The PDK used here is ASAP7 with modified .lib files: the timing, capacitance and power values were changed, while the .lef, .gds and wire RC files are unchanged. All results below are for the modified .lib, and differ from what the original PDK gives.

<file path="src/rtl/mem_arbiter_if.sv">
// Request/response bundle for one memory port: val/rdy request channel plus val/rdy response.
// A requester uses the master modport; whoever serves the requests uses the slave modport.
interface mem_arbiter_if;
  logic        req_val;
  logic        req_rdy;
  logic        req_type;
  logic [31:0] req_addr;
  logic [31:0] req_wdata;
  logic        resp_val;
  logic        resp_rdy;
  logic [31:0] resp_data;

  modport master (
    output req_val, req_type, req_addr, req_wdata, resp_rdy,
    input  req_rdy, resp_val, resp_data
  );

  modport slave (
    input  req_val, req_type, req_addr, req_wdata, resp_rdy,
    output req_rdy, resp_val, resp_data
  );
endinterface

</file>
<file path="src/rtl/mem_arbiter.sv">
// Round-robin arbiter sharing one single-ported memory between an instruction port (port0)
// and a data port (port1), with one transaction outstanding and a buffered response.
module mem_arbiter (
  input  logic          clk,
  input  logic          rst,
  mem_arbiter_if.slave  port0,
  mem_arbiter_if.slave  port1,
  mem_arbiter_if.master mem
);

  typedef enum logic [1:0] {StIdle, StWait, StResp} state_e;

  state_e      state_q, state_d;
  logic        owner_q, owner_d;
  logic        last_q, last_d;
  logic [31:0] resp_data_q, resp_data_d;

  logic grant_val;
  logic winner;

  // With both ports valid the one not granted last time wins.
  assign grant_val = port0.req_val | port1.req_val;
  assign winner    = (port0.req_val & port1.req_val) ? ~last_q : port1.req_val;

  always_ff @(posedge clk or negedge rst) begin
    if (!rst) begin
      state_q     <= StIdle;
      owner_q     <= 1'b0;
      last_q      <= 1'b1;
      resp_data_q <= '0;
    end else begin
      state_q     <= state_d;
      owner_q     <= owner_d;
      last_q      <= last_d;
      resp_data_q <= resp_data_d;
    end
  end

  always_comb begin
    state_d         = state_q;
    owner_d         = owner_q;
    last_d          = last_q;
    resp_data_d     = resp_data_q;
    port0.req_rdy   = 1'b0;
    port1.req_rdy   = 1'b0;
    port0.resp_val  = 1'b0;
    port0.resp_data = '0;
    port1.resp_val  = 1'b0;
    port1.resp_data = '0;
    mem.req_val     = 1'b0;
    mem.req_type    = 1'b0;
    mem.req_addr    = '0;
    mem.req_wdata   = '0;
    mem.resp_rdy    = 1'b1;

    case (state_q)
      StIdle: begin
        mem.req_val = grant_val;
        if (grant_val) begin
          if (winner) begin
            mem.req_type  = port1.req_type;
            mem.req_addr  = port1.req_addr;
            mem.req_wdata = port1.req_wdata;
          end else begin
            mem.req_type  = port0.req_type;
            mem.req_addr  = port0.req_addr;
            mem.req_wdata = port0.req_wdata;
          end
        end
        port0.req_rdy = grant_val & ~winner & mem.req_rdy;
        port1.req_rdy = grant_val & winner & mem.req_rdy;
        if (grant_val && mem.req_rdy) begin
          owner_d = winner;
          last_d  = winner;
          state_d = StWait;
        end
      end
      StWait: begin
        if (mem.resp_val) begin
          resp_data_d = mem.resp_data;
          state_d     = StResp;
        end
      end
      StResp: begin
        if (owner_q) begin
          port1.resp_val  = 1'b1;
          port1.resp_data = resp_data_q;
          if (port1.resp_rdy) state_d = StIdle;
        end else begin
          port0.resp_val  = 1'b1;
          port0.resp_data = resp_data_q;
          if (port0.resp_rdy) state_d = StIdle;
        end
      end
      default: state_d = StIdle;
    endcase
  end

endmodule

</file>
<file path="src/flat_wrapper.sv">
// flat-port wrapper written by rule: the top's interface ports become plain ports
module mem_arbiter_flat 
  (clk, rst, port0_req_val, port0_req_type, port0_req_addr, port0_req_wdata, port0_resp_rdy, port0_req_rdy, port0_resp_val, port0_resp_data, port1_req_val, port1_req_type, port1_req_addr, port1_req_wdata, port1_resp_rdy, port1_req_rdy, port1_resp_val, port1_resp_data, mem_req_val, mem_req_type, mem_req_addr, mem_req_wdata, mem_resp_rdy, mem_req_rdy, mem_resp_val, mem_resp_data);
  mem_arbiter_if port0_i ();
  mem_arbiter_if port1_i ();
  mem_arbiter_if mem_i ();
  input  logic clk;
  input  logic rst;
  input wire logic [$bits(port0_i.req_val)-1:0] port0_req_val;
  input wire logic [$bits(port0_i.req_type)-1:0] port0_req_type;
  input wire logic [$bits(port0_i.req_addr)-1:0] port0_req_addr;
  input wire logic [$bits(port0_i.req_wdata)-1:0] port0_req_wdata;
  input wire logic [$bits(port0_i.resp_rdy)-1:0] port0_resp_rdy;
  output wire logic [$bits(port0_i.req_rdy)-1:0] port0_req_rdy;
  output wire logic [$bits(port0_i.resp_val)-1:0] port0_resp_val;
  output wire logic [$bits(port0_i.resp_data)-1:0] port0_resp_data;
  input wire logic [$bits(port1_i.req_val)-1:0] port1_req_val;
  input wire logic [$bits(port1_i.req_type)-1:0] port1_req_type;
  input wire logic [$bits(port1_i.req_addr)-1:0] port1_req_addr;
  input wire logic [$bits(port1_i.req_wdata)-1:0] port1_req_wdata;
  input wire logic [$bits(port1_i.resp_rdy)-1:0] port1_resp_rdy;
  output wire logic [$bits(port1_i.req_rdy)-1:0] port1_req_rdy;
  output wire logic [$bits(port1_i.resp_val)-1:0] port1_resp_val;
  output wire logic [$bits(port1_i.resp_data)-1:0] port1_resp_data;
  output wire logic [$bits(mem_i.req_val)-1:0] mem_req_val;
  output wire logic [$bits(mem_i.req_type)-1:0] mem_req_type;
  output wire logic [$bits(mem_i.req_addr)-1:0] mem_req_addr;
  output wire logic [$bits(mem_i.req_wdata)-1:0] mem_req_wdata;
  output wire logic [$bits(mem_i.resp_rdy)-1:0] mem_resp_rdy;
  input wire logic [$bits(mem_i.req_rdy)-1:0] mem_req_rdy;
  input wire logic [$bits(mem_i.resp_val)-1:0] mem_resp_val;
  input wire logic [$bits(mem_i.resp_data)-1:0] mem_resp_data;
  assign port0_i.req_val = port0_req_val;
  assign port0_i.req_type = port0_req_type;
  assign port0_i.req_addr = port0_req_addr;
  assign port0_i.req_wdata = port0_req_wdata;
  assign port0_i.resp_rdy = port0_resp_rdy;
  assign port0_req_rdy = port0_i.req_rdy;
  assign port0_resp_val = port0_i.resp_val;
  assign port0_resp_data = port0_i.resp_data;
  assign port1_i.req_val = port1_req_val;
  assign port1_i.req_type = port1_req_type;
  assign port1_i.req_addr = port1_req_addr;
  assign port1_i.req_wdata = port1_req_wdata;
  assign port1_i.resp_rdy = port1_resp_rdy;
  assign port1_req_rdy = port1_i.req_rdy;
  assign port1_resp_val = port1_i.resp_val;
  assign port1_resp_data = port1_i.resp_data;
  assign mem_req_val = mem_i.req_val;
  assign mem_req_type = mem_i.req_type;
  assign mem_req_addr = mem_i.req_addr;
  assign mem_req_wdata = mem_i.req_wdata;
  assign mem_resp_rdy = mem_i.resp_rdy;
  assign mem_i.req_rdy = mem_req_rdy;
  assign mem_i.resp_val = mem_resp_val;
  assign mem_i.resp_data = mem_resp_data;
  mem_arbiter u_core (.clk(clk), .rst(rst), .port0(port0_i), .port1(port1_i), .mem(mem_i));
endmodule
</file>
<file path="config.mk">
export PLATFORM = asap7
export DESIGN_NAME = mem_arbiter_flat
export DESIGN_NICKNAME = d
export VERILOG_FILES = /design/src/rtl/mem_arbiter_if.sv /design/src/rtl/mem_arbiter.sv /design/src/flat_wrapper.sv
export SDC_FILE = /design/constraint.sdc
export NUM_CORES = 1
export LEC_CHECK = 0
export BUFFER_PORTS_ARGS = -buffer_cell BUFx2_ASAP7_75t_R
export CAP_MARGIN = 20
export CORE_ASPECT_RATIO = 1.5
export CORE_MARGIN = 1
export CORE_UTILIZATION = 45
export CORNER = TC
export DETAILED_ROUTE_END_ITERATION = 8
export GPL_ROUTABILITY_DRIVEN = 0
export PLACE_DENSITY = 0.84
export SETUP_SLACK_MARGIN = 2.0
export SLEW_MARGIN = 20
export SYNTH_ARGS = -nofsm -noshare
export SYNTH_HDL_FRONTEND = slang
export SYNTH_SLANG_ARGS = --single-unit
export TC_NLDM_LIB_FILES = /design/modified/asap7sc7p5t_AO_RVT_TT_nldm_211120.lib /design/modified/asap7sc7p5t_INVBUF_RVT_TT_nldm_220122.lib /design/modified/asap7sc7p5t_OA_RVT_TT_nldm_211120.lib /design/modified/asap7sc7p5t_SIMPLE_RVT_TT_nldm_211120.lib /design/modified/asap7sc7p5t_SEQ_RVT_TT_nldm_220123.lib
</file>
<file path="constraint.sdc">
# times in ps, capacitances in fF
create_clock -name clk -period 255 [get_ports clk]
set_clock_uncertainty 15 [all_clocks]
set_input_delay 12.75 -clock clk [delete_from_list [all_inputs] [get_ports clk]]
set_output_delay 12.75 -clock clk [all_outputs]
set_load 2 [all_outputs]
</file>
<file path="asap7_excerpts/config.mk">
# Excerpt of asap7/config.mk
# A value set with ?= is a default, which the design's own settings replace.
export DONT_USE_CELLS          = *x1p*_ASAP7* *xp*_ASAP7*
export DONT_USE_CELLS          += SDF* ICG*
export PLACE_DENSITY ?= 0.60
export MIN_ROUTING_LAYER       ?= M2
export MIN_CLK_ROUTING_LAYER   ?= M4
export MAX_ROUTING_LAYER       ?= M7
</file>
<file path="asap7_excerpts/tech.lef">
# Excerpt of asap7/lef/asap7_tech_1x_201209.lef
LAYER M1
  TYPE ROUTING ;
  DIRECTION VERTICAL ;
  PITCH 0.036 ;
  WIDTH 0.018 ;
END M1
LAYER M2
  TYPE ROUTING ;
  DIRECTION HORIZONTAL ;
  WIDTH 0.018 ;
  PITCH 0.045 0.036 ;
END M2
LAYER M3
  TYPE ROUTING ;
  DIRECTION VERTICAL ;
  PITCH 0.036 ;
  WIDTH 0.018 ;
END M3
LAYER M4
  TYPE ROUTING ;
  DIRECTION HORIZONTAL ;
  PITCH 0.048 ;
  WIDTH 0.024 ;
END M4
LAYER M5
  TYPE ROUTING ;
  DIRECTION VERTICAL ;
  PITCH 0.048 ;
  WIDTH 0.024 ;
END M5
LAYER M6
  TYPE ROUTING ;
  DIRECTION HORIZONTAL ;
  PITCH 0.064 ;
  WIDTH 0.032 ;
END M6
LAYER M7
  TYPE ROUTING ;
  DIRECTION VERTICAL ;
  PITCH 0.064 ;
  WIDTH 0.032 ;
  TYPE ROUTING ;
  DIRECTION VERTICAL ;
END M7
# Excerpt of asap7/lef/asap7sc7p5t_28_R_1x_220121a.lef
SITE asap7sc7p5t
  CLASS CORE ;
  SIZE 0.054 BY 0.270 ;
END asap7sc7p5t
</file>
<file path="asap7_excerpts/setRC.tcl">
# Excerpt of asap7/setRC.tcl
# kohm/um and fF/um, for estimates until the routed wires are extracted.
set_layer_rc -layer M2 -resistance 4.62311E-02 -capacitance 1.84542E-01
set_layer_rc -layer M3 -resistance 3.63251E-02 -capacitance 1.53955E-01
set_layer_rc -layer M4 -resistance 2.03083E-02 -capacitance 1.89434E-01
set_layer_rc -layer M5 -resistance 1.93005E-02 -capacitance 1.71593E-01
set_layer_rc -layer M6 -resistance 1.18619E-02 -capacitance 1.76146E-01
set_layer_rc -layer M7 -resistance 1.25311E-02 -capacitance 1.47030E-01
set_wire_rc -signal -resistance 3.23151E-02 -capacitance 1.73323E-01
set_wire_rc -clock -resistance 5.13971E-02 -capacitance 1.44549E-01
</file>
<file path="asap7_excerpts/modified/cells.lib">
/* modified .lib (not the original values) */
/* Excerpt of the modified library that the flow read. It holds, for a selection of cell families,
   the type with the most total area after synthesis (run 1). Some cells of the worst setup path
   after synthesis (run 1) are included. Some of that path's arcs have their delay table, with only
   the index points near the path's slews and loads. The other tables are samples, cut to their
   first index points. Units and nominal conditions, the same in each file, are given once. Other
   cells, attributes and tables are omitted. */
/* /design/modified/asap7sc7p5t_AO_RVT_TT_nldm_211120.lib (modified) */
library (asap7sc7p5t_AO_RVT_TT_nldm_211120) {
  delay_model : table_lookup;
  capacitive_load_unit (1,ff);
  leakage_power_unit : "1pW";
  time_unit : "1ps";
  voltage_unit : "1V";
  nom_voltage : 0.7;
  lu_table_template (delay_template_7x7_x1) {
    variable_1 : input_net_transition;
    variable_2 : total_output_net_capacitance;
  }
  cell (AO21x1_ASAP7_75t_R) {
    area : 0.08748;
    leakage_power () {
      value : 105.56;
    }
    pin (Y) {
      direction : output;
      function : "(A1 * A2) + (B)";
      max_capacitance : 46.08;
      timing () {
        related_pin : "A1";
        timing_sense : positive_unate;
        timing_type : combinational;
        cell_rise (delay_template_7x7_x1) {
          index_1 ("5, 10");
          index_2 ("0.72, 1.44");
          values ( \
            "9.76053, 11.6763", \
            "10.4091, 12.3239" \
          );
        }
      }
    }
    pin (A1) {
      direction : input;
      capacitance : 0.378097;
      rise_capacitance : 0.378097;
      fall_capacitance : 0.372286;
    }
    pin (A2) {
      direction : input;
      capacitance : 0.387614;
      rise_capacitance : 0.387614;
      fall_capacitance : 0.387335;
    }
    pin (B) {
      direction : input;
      capacitance : 0.388101;
      rise_capacitance : 0.383867;
      fall_capacitance : 0.388101;
    }
  }
}
/* /design/modified/asap7sc7p5t_INVBUF_RVT_TT_nldm_220122.lib (modified) */
library (asap7sc7p5t_INVBUF_RVT_TT_nldm_211120) {
  lu_table_template (delay_template_7x7_x1) {
    variable_1 : input_net_transition;
    variable_2 : total_output_net_capacitance;
  }
  cell (BUFx2_ASAP7_75t_R) {
    area : 0.0729;
    leakage_power () {
      value : 155.526;
    }
    pin (Y) {
      direction : output;
      function : "A";
      max_capacitance : 92.16;
    }
    pin (A) {
      direction : input;
      capacitance : 0.454137;
      rise_capacitance : 0.454137;
      fall_capacitance : 0.454095;
    }
  }
  cell (BUFx6f_ASAP7_75t_R) {
    area : 0.1458;
    pin (Y) {
      direction : output;
      function : "A";
      max_capacitance : 184.32;
      timing () {
        related_pin : "A";
        timing_sense : positive_unate;
        timing_type : combinational;
        cell_fall (delay_template_7x7_x1) {
          index_1 ("5, 10, 20");
          index_2 ("2.88, 5.76, 11.52");
          values ( \
            "9.51348, 10.8626, 13.1185", \
            "10.6115, 11.9617, 14.2222", \
            "12.7562, 14.0873, 16.348" \
          );
        }
      }
    }
    pin (A) {
      direction : input;
      capacitance : 1.02244;
      rise_capacitance : 1.02144;
      fall_capacitance : 1.02244;
    }
  }
  cell (INVx1_ASAP7_75t_R) {
    area : 0.04374;
    leakage_power () {
      value : 35.8112;
    }
    pin (Y) {
      direction : output;
      function : "!A";
      max_capacitance : 46.08;
      timing () {
        related_pin : "A";
        timing_sense : negative_unate;
        timing_type : combinational;
        cell_rise (delay_template_7x7_x1) {
          index_1 ("5, 10, 20");
          index_2 ("0.72, 1.44");
          values ( \
            "6.69994, 9.54601", \
            "8.43838, 11.2674", \
            "11.2454, 14.8105" \
          );
        }
      }
    }
    pin (A) {
      direction : input;
      capacitance : 0.415352;
      rise_capacitance : 0.415352;
      fall_capacitance : 0.415163;
    }
  }
}
/* /design/modified/asap7sc7p5t_OA_RVT_TT_nldm_211120.lib (modified) */
library (asap7sc7p5t_OA_RVT_TT_nldm_211120) {
  lu_table_template (delay_template_7x7_x1) {
    variable_1 : input_net_transition;
    variable_2 : total_output_net_capacitance;
  }
  cell (OA21x2_ASAP7_75t_R) {
    area : 0.10206;
    leakage_power () {
      value : 140.479;
    }
    pin (Y) {
      direction : output;
      function : "(A1 * B) + (A2 * B)";
      max_capacitance : 92.16;
      timing () {
        related_pin : "A1";
        timing_sense : positive_unate;
        timing_type : combinational;
        cell_fall (delay_template_7x7_x1) {
          index_1 ("5, 10, 20, 40, 80");
          index_2 ("1.44, 2.88, 5.76");
          values ( \
            "26.0064, 29.8067, 36.0588", \
            "27.3773, 31.167, 37.4285", \
            "30.128, 33.9133, 40.1786", \
            "35.1403, 38.9518, 45.2618", \
            "42.6191, 46.6735, 53.1964" \
          );
        }
      }
    }
    pin (A1) {
      direction : input;
      capacitance : 0.382732;
      rise_capacitance : 0.37753;
      fall_capacitance : 0.382732;
    }
    pin (A2) {
      direction : input;
      capacitance : 0.403575;
      rise_capacitance : 0.402908;
      fall_capacitance : 0.403575;
    }
    pin (B) {
      direction : input;
      capacitance : 0.395131;
      rise_capacitance : 0.395131;
      fall_capacitance : 0.389927;
    }
  }
}
/* /design/modified/asap7sc7p5t_SIMPLE_RVT_TT_nldm_211120.lib (modified) */
library (asap7sc7p5t_SIMPLE_RVT_TT_nldm_211120) {
  lu_table_template (delay_template_7x7_x1) {
    variable_1 : input_net_transition;
    variable_2 : total_output_net_capacitance;
  }
  power_lut_template (power_template_7x7_x1) {
    variable_1 : input_transition_time;
    variable_2 : total_output_net_capacitance;
  }
  cell (AND2x2_ASAP7_75t_R) {
    area : 0.08748;
    leakage_power () {
      value : 133.31;
    }
    pin (Y) {
      direction : output;
      function : "(A * B)";
      max_capacitance : 92.16;
      timing () {
        related_pin : "B";
        timing_sense : positive_unate;
        timing_type : combinational;
        cell_fall (delay_template_7x7_x1) {
          index_1 ("5, 10");
          index_2 ("1.44, 2.88, 5.76");
          values ( \
            "11.7847, 13.7033, 16.988", \
            "12.8327, 14.7619, 18.0448" \
          );
        }
      }
      internal_power () {
        related_pin : "B";
        rise_power (power_template_7x7_x1) {
          index_1 ("5, 10, 20");
          index_2 ("1.44, 2.88, 5.76");
          values ( \
            "0.119066, 0.124456, 0.129976", \
            "0.116766, 0.122097, 0.127743", \
            "0.112624, 0.115718, 0.120642" \
          );
        }
      }
    }
    pin (A) {
      direction : input;
      capacitance : 0.314162;
      rise_capacitance : 0.314162;
      fall_capacitance : 0.305567;
    }
    pin (B) {
      direction : input;
      capacitance : 0.342109;
      rise_capacitance : 0.341916;
      fall_capacitance : 0.342109;
    }
  }
  cell (NAND2x1_ASAP7_75t_R) {
    area : 0.08748;
    leakage_power () {
      value : 83.0243;
    }
    pin (Y) {
      direction : output;
      function : "(!A) + (!B)";
      max_capacitance : 46.08;
      timing () {
        related_pin : "A";
        timing_sense : negative_unate;
        timing_type : combinational;
        cell_rise (delay_template_7x7_x1) {
          index_1 ("5, 10, 20");
          index_2 ("0.72, 1.44");
          values ( \
            "7.1602, 9.2055", \
            "8.34382, 10.4563", \
            "10.868, 12.9406" \
          );
        }
      }
    }
    pin (A) {
      direction : input;
      capacitance : 0.861459;
      rise_capacitance : 0.861459;
      fall_capacitance : 0.829955;
    }
    pin (B) {
      direction : input;
      capacitance : 0.861588;
      rise_capacitance : 0.860293;
      fall_capacitance : 0.861588;
    }
  }
  cell (NOR2x1_ASAP7_75t_R) {
    area : 0.08748;
    leakage_power () {
      value : 59.9058;
    }
    pin (Y) {
      direction : output;
      function : "(!A * !B)";
      max_capacitance : 46.08;
      timing () {
        related_pin : "A";
        timing_sense : negative_unate;
        timing_type : combinational;
        cell_rise (delay_template_7x7_x1) {
          index_1 ("5, 10, 20");
          index_2 ("0.72, 1.44");
          values ( \
            "6.2674, 8.16202", \
            "7.28277, 9.19235", \
            "8.89489, 11.0198" \
          );
        }
      }
      internal_power () {
        related_pin : "B";
        rise_power (power_template_7x7_x1) {
          index_1 ("5, 10");
          index_2 ("0.72, 1.44, 2.88");
          values ( \
            "0.257732, 0.262783, 0.266412", \
            "0.24956, 0.257333, 0.259489" \
          );
        }
      }
    }
    pin (A) {
      direction : input;
      capacitance : 0.901224;
      rise_capacitance : 0.867369;
      fall_capacitance : 0.901224;
    }
    pin (B) {
      direction : input;
      capacitance : 0.915462;
      rise_capacitance : 0.915462;
      fall_capacitance : 0.913239;
    }
  }
  cell (OR2x2_ASAP7_75t_R) {
    area : 0.08748;
    leakage_power () {
      value : 178.721;
    }
    pin (Y) {
      direction : output;
      function : "(A) + (B)";
      max_capacitance : 92.16;
      timing () {
        related_pin : "A";
        timing_sense : positive_unate;
        timing_type : combinational;
        cell_rise (delay_template_7x7_x1) {
          index_1 ("5, 10");
          index_2 ("1.44, 2.88");
          values ( \
            "12.1486, 14.3638", \
            "13.3069, 15.5326" \
          );
        }
      }
    }
    pin (A) {
      direction : input;
      capacitance : 0.324299;
      rise_capacitance : 0.317093;
      fall_capacitance : 0.324299;
    }
    pin (B) {
      direction : input;
      capacitance : 0.333289;
      rise_capacitance : 0.333289;
      fall_capacitance : 0.332518;
    }
  }
  cell (TIEHIx1_ASAP7_75t_R) {
    area : 0.04374;
    leakage_power () {
      value : 1.0522;
    }
    pin (H) {
      direction : output;
      function : "1";
    }
  }
}
/* /design/modified/asap7sc7p5t_SEQ_RVT_TT_nldm_220123.lib (modified) */
library (asap7sc7p5t_SEQ_RVT_TT_nldm_220123) {
  lu_table_template (delay_template_7x7) {
    variable_1 : input_net_transition;
    variable_2 : total_output_net_capacitance;
  }
  power_lut_template (passive_power_template_7x1) {
    variable_1 : input_transition_time;
  }
  cell (DFFASRHQNx1_ASAP7_75t_R) {
    area : 0.37908;
    leakage_power () {
      value : 193.332;
    }
    pin (QN) {
      direction : output;
      function : "IQN";
      max_capacitance : 46.08;
      timing () {
        related_pin : "CLK";
        timing_sense : non_unate;
        timing_type : rising_edge;
        cell_fall (delay_template_7x7) {
          index_1 ("5, 10");
          index_2 ("1.44, 2.88");
          values ( \
            "65.109, 75.282", \
            "67.0408, 77.2188" \
          );
        }
      }
    }
    pin (CLK) {
      direction : input;
      capacitance : 0.356432;
      rise_capacitance : 0.356432;
      fall_capacitance : 0.355044;
      internal_power () {
        when : "(!D * !RESETN * !SETN * !QN)";
        rise_power (passive_power_template_7x1) {
          index_1 ("5, 10, 20");
          values ( \
            "0.208271, 0.206004, 0.202198" \
          );
        }
      }
    }
    pin (D) {
      direction : input;
      capacitance : 0.432493;
      rise_capacitance : 0.432493;
      fall_capacitance : 0.430241;
    }
    pin (RESETN) {
      direction : input;
      capacitance : 0.569638;
      rise_capacitance : 0.569638;
      fall_capacitance : 0.567739;
    }
    pin (SETN) {
      direction : input;
      capacitance : 0.831176;
      rise_capacitance : 0.829475;
      fall_capacitance : 0.831176;
    }
    ff (IQN,IQNN) {
      clear : "!SETN";
      clocked_on : "CLK";
      next_state : "!D";
      preset : "!RESETN";
    }
  }
}
</file>
# results with the modified .lib
; Word level (Yosys, flattened, before mapping)
; Index checks and enable logic that the tools add are counted.
[word_totals]
regBits = 36
input_bits = 170
output_inout_bits = 135
word_cells = 50
[classes]
eq_ne = 6
mux = 27
bitwise_logic = 8
reduce_logical = 5
[ops]
columns = op, count
row1 = 2-to-1 mux 32 bit, 10
row2 = 2-to-1 mux 1 bit, 11
row3 = 2-to-1 mux 2 bit, 5
row4 = case mux 2 bit (3 select lines), 1
row5 = AND 1 bit, 5
row6 = AND reduction 2 bit, 2
row7 = AND reduction 4 bit, 1
row8 = != test 3 x 2 -> 1 bit (second input constant), 1
row9 = != test 3 bit (second input constant), 1
row10 = == test 2 x 1 -> 1 bit (second input constant), 1
row11 = == test 2 bit (second input constant), 1
row12 = logical NOT 2 bit, 1
row13 = != test 2 x 1 -> 1 bit (second input constant), 1
row14 = != test 2 bit (second input constant), 1
row15 = NOT 1 bit, 2
row16 = logical AND 1 bit, 1
row17 = OR 1 bit, 1

; Longest topological paths before layout
; Gate-level depths: netlist (run 1).
[depth]
ltp_word = 6
ltp_mapped = 7
depth_no_buf = 4

; Worst setup path after synthesis (run 1)
; Ideal clock, no wire load.
[synth_timing]
path_type = register to output
startpoint = reg u_core.last_q
endpoint = out mem_req_addr[1]
t_arrival_ps = 175.1
required_time_ps = 227.2
slack_ps = 52.1
path_stages_with_launch = 7
path_buffers = 3
path_cell_list = DFFASRHQNx1 OA21x2 BUFx6f BUFx6f AND2x2 OA21x2 BUFx6f
[synth_via]
elab_chain_cells = 5
[synth_rtl]
columns = element, line
row1 = from (decl), mem_arbiter.sv:15  ; logic last_q, last_d;
row2 = from (signal assigned), mem_arbiter.sv:34  ; last_q <= last_d;
row3 = NOT 1 bit, mem_arbiter.sv:23  ; assign winner = (port0.req_val & port1.req_val) ? ~last_q : port1.req_val;
row4 = 2-to-1 mux 1 bit, mem_arbiter.sv:23
row5 = 2-to-1 mux 32 bit, mem_arbiter.sv:60  ; if (winner) begin
row6 = 2-to-1 mux 32 bit, mem_arbiter.sv:59  ; if (grant_val) begin
row7 = 2-to-1 mux 32 bit, mem_arbiter.sv:56  ; case (state_q)
row8 = to (decl), flat_wrapper.sv:27  ; output wire logic [$bits(mem_i.req_addr)-1:0] mem_req_addr;
; Every way passes these cells.

; Final worst setup path (run 1)
[layout_timing]
startpoint = reg u_core.last_q
endpoint = out mem_req_wdata[25]
[layout_via]
elab_chain_cells = 5
[layout_rtl]
columns = element, line
row1 = NOT 1 bit, mem_arbiter.sv:23
row2 = 2-to-1 mux 1 bit, mem_arbiter.sv:23
row3 = 2-to-1 mux 32 bit, mem_arbiter.sv:60
row4 = 2-to-1 mux 32 bit, mem_arbiter.sv:59
row5 = 2-to-1 mux 32 bit, mem_arbiter.sv:56
row6 = to (decl), flat_wrapper.sv:28  ; output wire logic [$bits(mem_i.req_wdata)-1:0] mem_req_wdata;
; Every way passes these cells.

; Cells and area after synthesis (run 1), for the excerpt's cell types
[synth_cells_by_type]
columns = cell, count, area_um2
row1 = DFFASRHQNx1, 36, 13.647
row2 = AND2x2, 132, 11.547
row3 = NOR2x1, 100, 8.748
row4 = OA21x2, 66, 6.736
row5 = BUFx2, 90, 6.561
row6 = AO21x1, 34, 2.974
row7 = BUFx6f, 12, 1.750
row8 = OR2x2, 3, 0.262
row9 = INVx1, 5, 0.219
row10 = NAND2x1, 1, 0.087
row11 = TIEHIx1, 1, 0.044
row12 = types not in the excerpt (6), 45, 3.966
row13 = all cells, 525, 56.541

; Worst setup path after synthesis (run 1), arc by arc
; Ideal clock, no wire load.
[synth_path_start]
path_type = register to output
launch_clock_arrival_ps = 0.0
[synth_arcs]
columns = cell, arc, edges, input_slew_ps, load_cap_fF, cell_delay_ps
row1 = DFFASRHQNx1, CLK->QN, rise->fall, 0.0, 2.42, 70.1
row2 = OA21x2, A1->Y, fall->fall, 39.1, 1.93, 36.2
row3 = BUFx6f, A->Y, fall->fall, 14.8, 6.14, 13.1
row4 = BUFx6f, A->Y, fall->fall, 7.0, 3.42, 10.2
row5 = AND2x2, B->Y, fall->fall, 5.1, 0.38, 10.4
row6 = OA21x2, A1->Y, fall->fall, 4.1, 1.02, 24.7
row7 = BUFx6f, A->Y, fall->fall, 10.9, 2.00, 10.4
[synth_capture]
t_arrival_ps = 175.1
required_time_ps = 227.2
slack_ps = 52.1

# results with the modified .lib
==> flow_summary.yaml, run 1 <==
sta:
  fin_setup_tns_ps: 0
  slew_violations: 0
  hold_viol_final: 0
  timing.fmax_mhz: 4010
  rsz0062_at_grt: "yes"
  tightestPinTransition_ps: 88.9
  setup_viol: 0
  layout_min_cycle_time_ps: 249
  finalCritPeriodShare_pct: 97.8
  relSlewSlack_pct: 72.2
placed_design:
  place_inst: 836
  port-buffer-count: 303
  hpwl_um: 1300
critical_path:
  arrival_ps: 222
  crit_top_cell: "OA21x2"
  cp_cell_sequence: "OA21x2, BUFx10, AND2x2, OA21x2, BUFx2"
  end_kind: "output port"
  crit_family: "flip-flops"
  crit_buf_inv: 2
  critical_path_peak_fanout: 23
  crit_path_start_kind: "register"
  slowest_stage: "DFFASRHQNx1"
  worst_path_largest_cell_delay_ps: 76
  crit_type: "register to output port"
  cp.required_ps: 227
logic_synthesis:
  synthArstFlopShare_pct: 100
  synthFlopType: "DFFASRHQNx1"
  ys.warnings.count: 1
  syn-cell-area_um2: 56.5
  synth_cells: 525
  ys_ff_latch: 36
  syn-mean-instance-area_um2: 0.108
  ys_seq_area_share_pct: 24.1
  synth_cell_types: 17
floorplan:
  fp.dieH_um: 15.7
  num_rows: 50
  io_pins: 305
  fp.coreArea_um2: 123
  dieArea_um2: 175
  die_x_um: 11.2
  start_util_pct: 45.9
layout:
  layout.nets: 1057
  drive_gt1_share_pct: 75.2
  fillerInstances: 534
  final-instance-count-excl-fill: 988
  area_growth_pct: 50.0
  diodes: 0
detailed_routing:
  drtPass1Iterations: 4
  wl_per_cell_um: 1.93
  initialDrtViolationCount: 127
  wirelength_um: 1900
  via_count: 5829
  m4_length_um: 325
  antenna_left: 0
  wl_m3_um: 878
  drcViolationCount: 0
  m2Wirelength_um: 540
  routed_via_density: 5.90
clock_network:
  clkLatencyLatePin_ps: 31
  cts_buffers: 5
  clk_pin_slew_ps: 12
  cts_max_level: 2
  cts_root_buf: "BUFx4"
  clockBufferDepth: 2
  cts_tree: "built"
  cts_sinks: 36
global_route:
  grt_usage_pct: 12.7
  grt_pass1_wl_um: 2890
  grt_max_degree: 67
  first_global_vias: 5815
  gr-total-overflow: 0
power_and_ir_drop:
  peakVddDrop_mv: 7.64
  p_leak_nw: 74.5
  power.total_mw: 1.42
  cellPowerDensity_nw_per_um2: 16800
hold_path:
  hp-class: "input port to register"
flow_run:
  drv_cap: 0
outcome:
  status: "complete, no violations"
[power breakdown]
part,switching [mW],internal [mW]
combinational,0.410,0.545
sequential,0.113,0.223
clock,0.0470,0.0849
total,0.570,0.853
[timing repair]
action / in CTS / in global routing
gates resized for setup: 0 / 23
hold buffers: 141 / 0
setup buffers: 0 / 3
endpoints found under the setup margin: 0 / 75
hold endpoints to repair: 72 / 0
[stage by stage]
step,hold WS [ps],worst slack (ps),util (%),area (um2)
final,0.864,5.59,68.8,84.8
after global routing,0.102,0.960,68.8,84.8
after CTS,0.0519,3.79,68.2,84.0
after detailed placement,-0.366,39.2,59.0,72.7
after global placement,-0.626,41.9,59.0,72.7
after floorplan,-32.1,52.1,-,58.1
[worst reg2reg max path: stages (launching register included)]
cell	delay [ps]
DFFASRHQNx1	68
INVx1	22
AND3x1	42
BUFx6f	25
AO21x1	21
BUFx2	10
[state kept, by name, indices dropped and copies added, names as in the netlist]
register / flops
u_core.last_q: 1
u_core.owner_q: 1
u_core.state_q: 2
u_core.resp_data_q: 32
[path summary, 6_finish.rpt]
kind                                    from                     end  slack [ps]  cells past startpoint
setup / recovery               u_core.last_q       mem_req_wdata[25]           6                      5
hold / removal             mem_resp_data[11]  u_core.resp_data_q[11]         0.9                      5
setup reg to reg           u_core.state_q[0]  u_core.resp_data_q[17]          35                      5
hold reg to reg            u_core.state_q[1]       u_core.state_q[0]          66                      3
max in group asynchronous                rst           u_core.last_q         158                      6
min in group asynchronous                rst  u_core.resp_data_q[18]           9                      6
[cells in the mapped netlist (3+ instances only)]
library cell | instances | share of area (%)
BUFx2 | 90 | 12
AND2x2 | 132 | 20
BUFx6f | 12 | 3.1
BUFx3 | 36 | 5.6
INVx1 | 5 | 0.39
DFFASRHQNx1 | 36 | 24
AND3x1 | 5 | 0.77
NOR2x1 | 100 | 15
OA21x2 | 66 | 12
OR2x2 | 3 | 0.46
AO21x1 | 34 | 5.3
[layout by cell type, fill, tap and decap left out, types with 2 or more instances in the layout]
cell type | netlist | routed
AND2x2 | 132 | 131
AND3x1 | 5 | 5
AO21x1 | 34 | 34
BUFx10 | 0 | 3
BUFx2 | 90 | 432
BUFx3 | 36 | 19
BUFx4 | 0 | 5
BUFx4f | 0 | 2
BUFx6f | 12 | 3
DFFASRHQNx1 | 36 | 36
INVx1 | 5 | 5
NOR2x1 | 100 | 100
OA21x2 | 66 | 66
OR2x2 | 3 | 3
TIEHIx1 | 1 | 37
[layout make-up]
class | instances | area (um2) | share of cell area (%)
Timing Repair Buffer | 457 | 34.0 | 40.1
Inverter | 6 | 0.277 | 0.327
Multi-Input combinational cell | 344 | 31.2 | 36.8
Tap cell | 100 | 2.92 | 3.44
Sequential cell | 36 | 13.6 | 16.1
Tie cell | 37 | 1.62 | 1.91
Clock buffer | 8 | 1.09 | 1.29
[kinds of logic (layout without fill, tap and decap cells)]
kind of cell / count (synthesis) / in the layout / share of synthesized area [%]
flip-flops: 36 / 36 / 24.1
other: 1 / 37 / 0.0774
buffers and inverters: 144 / 471 / 20.8
AO/OA/AOI/OAI: 102 / 102 / 17.6
AND/OR/NAND/NOR: 242 / 242 / 37.4
[per-layer routing]
layer	vias up	global-route usage (%)	part of all wire [%]
M4	149	5.56	17
M3	600	26.1	46
M7	-	0	0
M1	2226	-	-
M5	2	6.04	8.3
M2	2852	24.4	28
M6	0	0	0
Note: power is estimated with default switching activity, not from simulation.
==> run 2, diff against run 1 <==
- CORE_UTILIZATION: 45 -> 40
- CTS_CLUSTER_SIZE: default -> 20
- PLACE_DENSITY: 0.84 -> 0.76
# results with the modified .lib
==> flow_summary.yaml, run 2 (same netlist as run 1, synthesis figures left out) <==
critical_path:
  r2r_start: "u_core.state_q[0]"
  crit_buf_inv: 3
  path_depth: 6
  reg2reg_depth: 5
  cp-startpoint: "u_core.last_q"
  crit_path_start_kind: "register"
  slowest_stage: "DFFASRHQNx1"
  cp_cell_sequence: "BUFx3, OA21x2, BUFx6f, AND2x2, OA21x2, BUFx2"
  worst_path_largest_cell_delay_ps: 60
  reg2reg_to: "u_core.resp_data_q[1]"
  cp-endpoint: "mem_req_wdata[8]"
  cp.required_ps: 227
  crit_family: "flip-flops"
  end_kind: "output port"
  rrSetupSlack_ps: 31
  critical_path_peak_fanout: 66
  crit_top_cell: "OA21x2"
  crit_type: "register to output port"
  arrival_ps: 231
sta:
  setup_viol: 23
  fin_setup_tns_ps: -59.4
  setup_slack_ps: -4.01
  slew_violations: 0
  layout_min_cycle_time_ps: 259
  tightestPinTransition_ps: 98.4
  hold_viol_final: 0
  relSlewSlack_pct: 69.2
  timing.fmax_mhz: 3860
  finalCritPeriodShare_pct: 102
global_route:
  gr-total-overflow: 0
  grt_pass1_wl_um: 2890
  first_global_vias: 5726
  grt_usage_pct: 11.4
  grt_max_degree: 67
clock_network:
  cts_tree: "built"
  clkLatencyLatePin_ps: 31
  cts_root_buf: "BUFx4"
  cts_buffers: 5
  clk_pin_slew_ps: 15
  cts_sinks: 36
  clockBufferDepth: 2
  cts_max_level: 2
layout:
  finish.utilization_pct: 61.5
  fillerInstances: 631
  top_regs: "u_core.resp_data_q: 32 flops, u_core.state_q: 2 flops"
  layout.nets: 1062
  final-instance-count-excl-fill: 999
  area_growth_pct: 50.4
  drive_gt1_share_pct: 75.3
  regMostFlops: "u_core.resp_data_q"
  layout_common_cells: "BUFx2, AND2x2, NOR2x1, OA21x2, TIEHIx1"
  diodes: 0
  mostFrequentLayoutCell: "BUFx2"
  largest_reg_flops: 32
floorplan:
  die_x_um: 11.7
  dieArea_um2: 194
  start_util_pct: 40.9
  fp.coreArea_um2: 138
  io_pins: 305
  num_rows: 53
  fp.dieH_um: 16.6
detailed_routing:
  drtPass1Iterations: 2
  wl_m3_um: 927
  via_count: 5777
  antenna_left: 0
  initialDrtViolationCount: 77
  routed_via_density: 5.78
  m4_length_um: 298
  m2Wirelength_um: 541
  wl_per_cell_um: 1.89
  wirelength_um: 1890
  drcViolationCount: 0
power_and_ir_drop:
  power.total_mw: 1.39
  p_leak_nw: 73.9
  peakVddDrop_mv: 6.02
  cellPowerDensity_nw_per_um2: 16400
outcome:
  violations: "negative setup slack"
  status: "finished, violations left"
placed_design:
  port-buffer-count: 303
  hpwl_um: 1310
  place_inst: 839
hold_path:
  hp-class: "input port to async pin"
flow_run:
  drv_cap: 0
run 2: cell count changes in the layout (fill, tap and decap cells not counted), sizes merged:
cell	delta
BUF	+3
INV	+2
run 2: power breakdown:
group | leakage (nW) | switching [mW] | internal, mW
Clock | 1.19 | 0.0544 | 0.0590
Combinational | 68.6 | 0.409 | 0.537
Sequential | 4.13 | 0.111 | 0.223
run 2: worst min-delay path by stage:
stage                              to  slack [ps]
6_report       u_core.resp_data_q[16]           1
5_1_grt        u_core.resp_data_q[16]           2
4_1_cts             u_core.state_q[0]           2
3_5_place_dp   u_core.resp_data_q[16]        -0.2
3_3_place_gp   u_core.resp_data_q[16]        -0.7
2_1_floorplan           u_core.last_q         -32
run 2: through the flow:
step | setup WS (ps) | cell area, um2 | hold slack (ps)
after floorplan | 52.1 | 58.1 | -32.1
after global placement | 42.5 | 72.7 | -0.720
after detailed placement | 36.3 | 72.7 | -0.239
after CTS | 2.50 | 84.5 | 1.59
after global routing | -5.04 | 85.1 | 2.34
final | -4.01 | 85.1 | 1.27
run 2: cell type report:
type / instances / area (um2) / area share, %
repair buffers: 462 / 34.1 / 40.0
tie cells: 37 / 1.62 / 1.90
multi-input cells: 344 / 31.5 / 37.0
clock inverters: 2 / 0.190 / 0.223
well taps: 106 / 3.09 / 3.63
inverters: 6 / 0.277 / 0.326
flip-flops and latches: 36 / 13.6 / 16.0
clock buffers: 6 / 0.714 / 0.840
run 2: tightest hold or removal path, cell delays in order:
cell and delay (ps):
BUFx2 8, BUFx2 9, BUFx2 9, BUFx2 9, BUFx2 9, BUFx2 31
run 2: routing by layer:
layer | up-vias | share of wire [%] | GRT usage (%)
M1 | 2236 | - | -
M2 | 2849 | 29 | 22.1
M3 | 544 | 49 | 24.1
M4 | 148 | 16 | 4.98
M5 | 0 | 6.4 | 4.50
M6 | 0 | 0 | 0
M7 | - | 0 | 0
run 2: repair_timing:
item,CTS,global route
hold buffers,150,0
setup endpoints to repair,21,64
resized for setup,1,6
endpoints found under the hold margin,72,0
setup buffers,0,2
==> run 3, diff against run 2 <==
--- a/config.mk
+++ b/config.mk
@@ -7,5 +7,4 @@
 export LEC_CHECK = 0
 export BUFFER_PORTS_ARGS = -buffer_cell BUFx2_ASAP7_75t_R
-export CAP_MARGIN = 20
 export CORE_ASPECT_RATIO = 1.5
 export CORE_MARGIN = 1
@@ -15,4 +14,5 @@
 export DETAILED_ROUTE_END_ITERATION = 8
 export GPL_ROUTABILITY_DRIVEN = 0
+export GPL_TIMING_DRIVEN = 0
 export PLACE_DENSITY = 0.76
 export SETUP_SLACK_MARGIN = 2.0
--- a/constraint.sdc
+++ b/constraint.sdc
@@ -4,3 +4,3 @@
 set_input_delay 12.75 -clock clk [delete_from_list [all_inputs] [get_ports clk]]
 set_output_delay 12.75 -clock clk [all_outputs]
-set_load 2 [all_outputs]
+set_load 1 [all_outputs]
# results with the modified .lib
==> flow_summary.yaml, run 3 (same netlist as run 1, synthesis figures left out) <==
floorplan:
  fp.coreArea_um2: 138
  io_pins: 305
  start_util_pct: 40.9
  dieArea_um2: 194
  die_x_um: 11.7
  num_rows: 53
  fp.dieH_um: 16.6
layout:
  fillerInstances: 746
  finish.utilization_pct: 66.8
  regMostFlops: "u_core.resp_data_q"
  top_regs: "u_core.resp_data_q: 32 flops, u_core.state_q: 2 flops"
  diodes: 0
  mostFrequentLayoutCell: "BUFx2"
  layout_common_cells: "BUFx2, AND2x2, NOR2x1, OA21x2, BUFx3"
  largest_reg_flops: 32
  drive_gt1_share_pct: 77.5
  layout.nets: 1152
  area_growth_pct: 63.3
critical_path:
  cp-startpoint: "u_core.last_q"
  cp.required_ps: 227
  crit_type: "register to output port"
  rrSetupSlack_ps: 42
  critical_path_peak_fanout: 10
  reg2reg_depth: 8
  r2r_start: "u_core.state_q[0]"
  end_kind: "output port"
  arrival_ps: 220
  crit_path_start_kind: "register"
detailed_routing:
  antenna_left: 0
  drtPass1Iterations: 4
  wl_per_cell_um: 1.67
  wirelength_um: 1820
  initialDrtViolationCount: 69
  routed_via_density: 5.38
  drcViolationCount: 0
  via_count: 5858
power_and_ir_drop:
  p_sw_mw: 0.550
  p_seq_share_pct: 21.0
  sw_frac_of_total_pct: 34.8
  clkPwrFrac_pct: 7.0
  p_int_mw: 1.03
  cellPowerDensity_nw_per_um2: 17100
  peakVddDrop_mv: 4.90
  combPwrFrac_pct: 72.0
  power.total_mw: 1.58
  p_leak_nw: 86.1
clock_network:
  cts_buffers: 5
  clockBufferDepth: 2
  cts_root_buf: "BUFx4"
  clk_pin_slew_ps: 12
  cts_sinks: 36
  cts_tree: "built"
  cts_max_level: 2
  clkLatencyLatePin_ps: 31
placed_design:
  pre_cts_slack_ps: 33.4
  port-buffer-count: 303
  hpwl_um: 1480
sta:
  relSlewSlack_pct: 71.0
  finalCritPeriodShare_pct: 97.3
  layout_min_cycle_time_ps: 248
  setup_viol: 0
  tightestPinTransition_ps: 92.8
  rsz0062_at_grt: "yes"
  hold_viol_final: 0
  timing.fmax_mhz: 4030
  slew_violations: 0
  setup_slack_ps: 6.92
  whs_ps: 2.02
  fin_setup_tns_ps: 0
hold_path:
  hold_start: "mem_req_rdy"
  whs_path_depth: 5
  hp-class: "input port to register"
global_route:
  grt_max_degree: 37
  gr-total-overflow: 0
  first_global_vias: 5708
  grt_usage_pct: 11.0
  grt_pass1_wl_um: 2790
flow_run:
  drv_cap: 0
outcome:
  status: "complete, no violations"
==> run 3: power groups by stage <==
stage / registers (mW) / logic, mW / clock network [mW]
2_1_floorplan: 0.313 / 0.746 / 0
3_3_place_gp: 0.330 / 1.01 / 0
3_5_place_dp: 0.329 / 1.02 / 0
4_1_cts: 0.329 / 1.13 / 0.111
5_1_grt: 0.337 / 1.19 / 0.116
6_report: 0.331 / 1.14 / 0.110
==> run 3: worst paths after layout <==
path | to
max in group asynchronous | u_core.last_q
worst min register to register | u_core.state_q[1]
min in group asynchronous | u_core.resp_data_q[21]
worst max register to register | u_core.resp_data_q[16]
worst min-delay path | u_core.state_q[0]
worst max-delay path | mem_req_wdata[12]
==> run 3: repair_timing <==
| action | 4_1_cts | 5_1_grt |
|---|---|---|
| hold buffers | 109 | 0 |
| setup buffers | 1 | 1 |
| endpoints found under the hold margin | 72 | 0 |
| pin swaps | 0 | 1 |
| setup endpoints to repair | 40 | 40 |
| gates resized for setup | 0 | 1 |
==> run 3: critical path, stage by stage, from the launching register on <==
cell	delay, ps
DFFASRHQNx1	70
OA21x2	35
BUFx6f	13
BUFx6f	12
AND2x2	11
OA21x2	24
BUFx3	10
BUFx2	11
==> run 3: cell type report <==
class	instances	area, um2	area share, %
inverters	6	0.277	0.300
clock buffers	6	0.714	0.774
plain buffers	138	11.5	12.4
flip-flops and latches	36	13.6	14.8
well taps	106	3.09	3.35
tie cells	37	1.62	1.75
multi-input cells	344	31.1	33.7
repair buffers	414	30.2	32.7
clock inverters	2	0.190	0.205
==> run 3: through the flow <==
| step | area (um2) | std cells |
|---|---|---|
| 3_5_place_dp | 83.3 | 970 |
| 2_1_floorplan | 58.1 | 561 |
| 3_3_place_gp | 83.3 | 970 |
| 4_1_cts | 92.2 | 1088 |
| 5_1_grt | 92.3 | 1089 |
| 6_report | 92.3 | 1089 |
==> run 3: layer usage <==
metal  wire (um)  vias up  global-route usage (%)  share of wire [%]
M1             -     2416                       -                  -
M2           594     2855                    21.9                 33
M3           856      441                    22.5                 47
M4           242      146                    4.52                 13
M5           130        0                    5.04                7.1
M6             0        0                       0                  0
M7             0        -                       0                  0
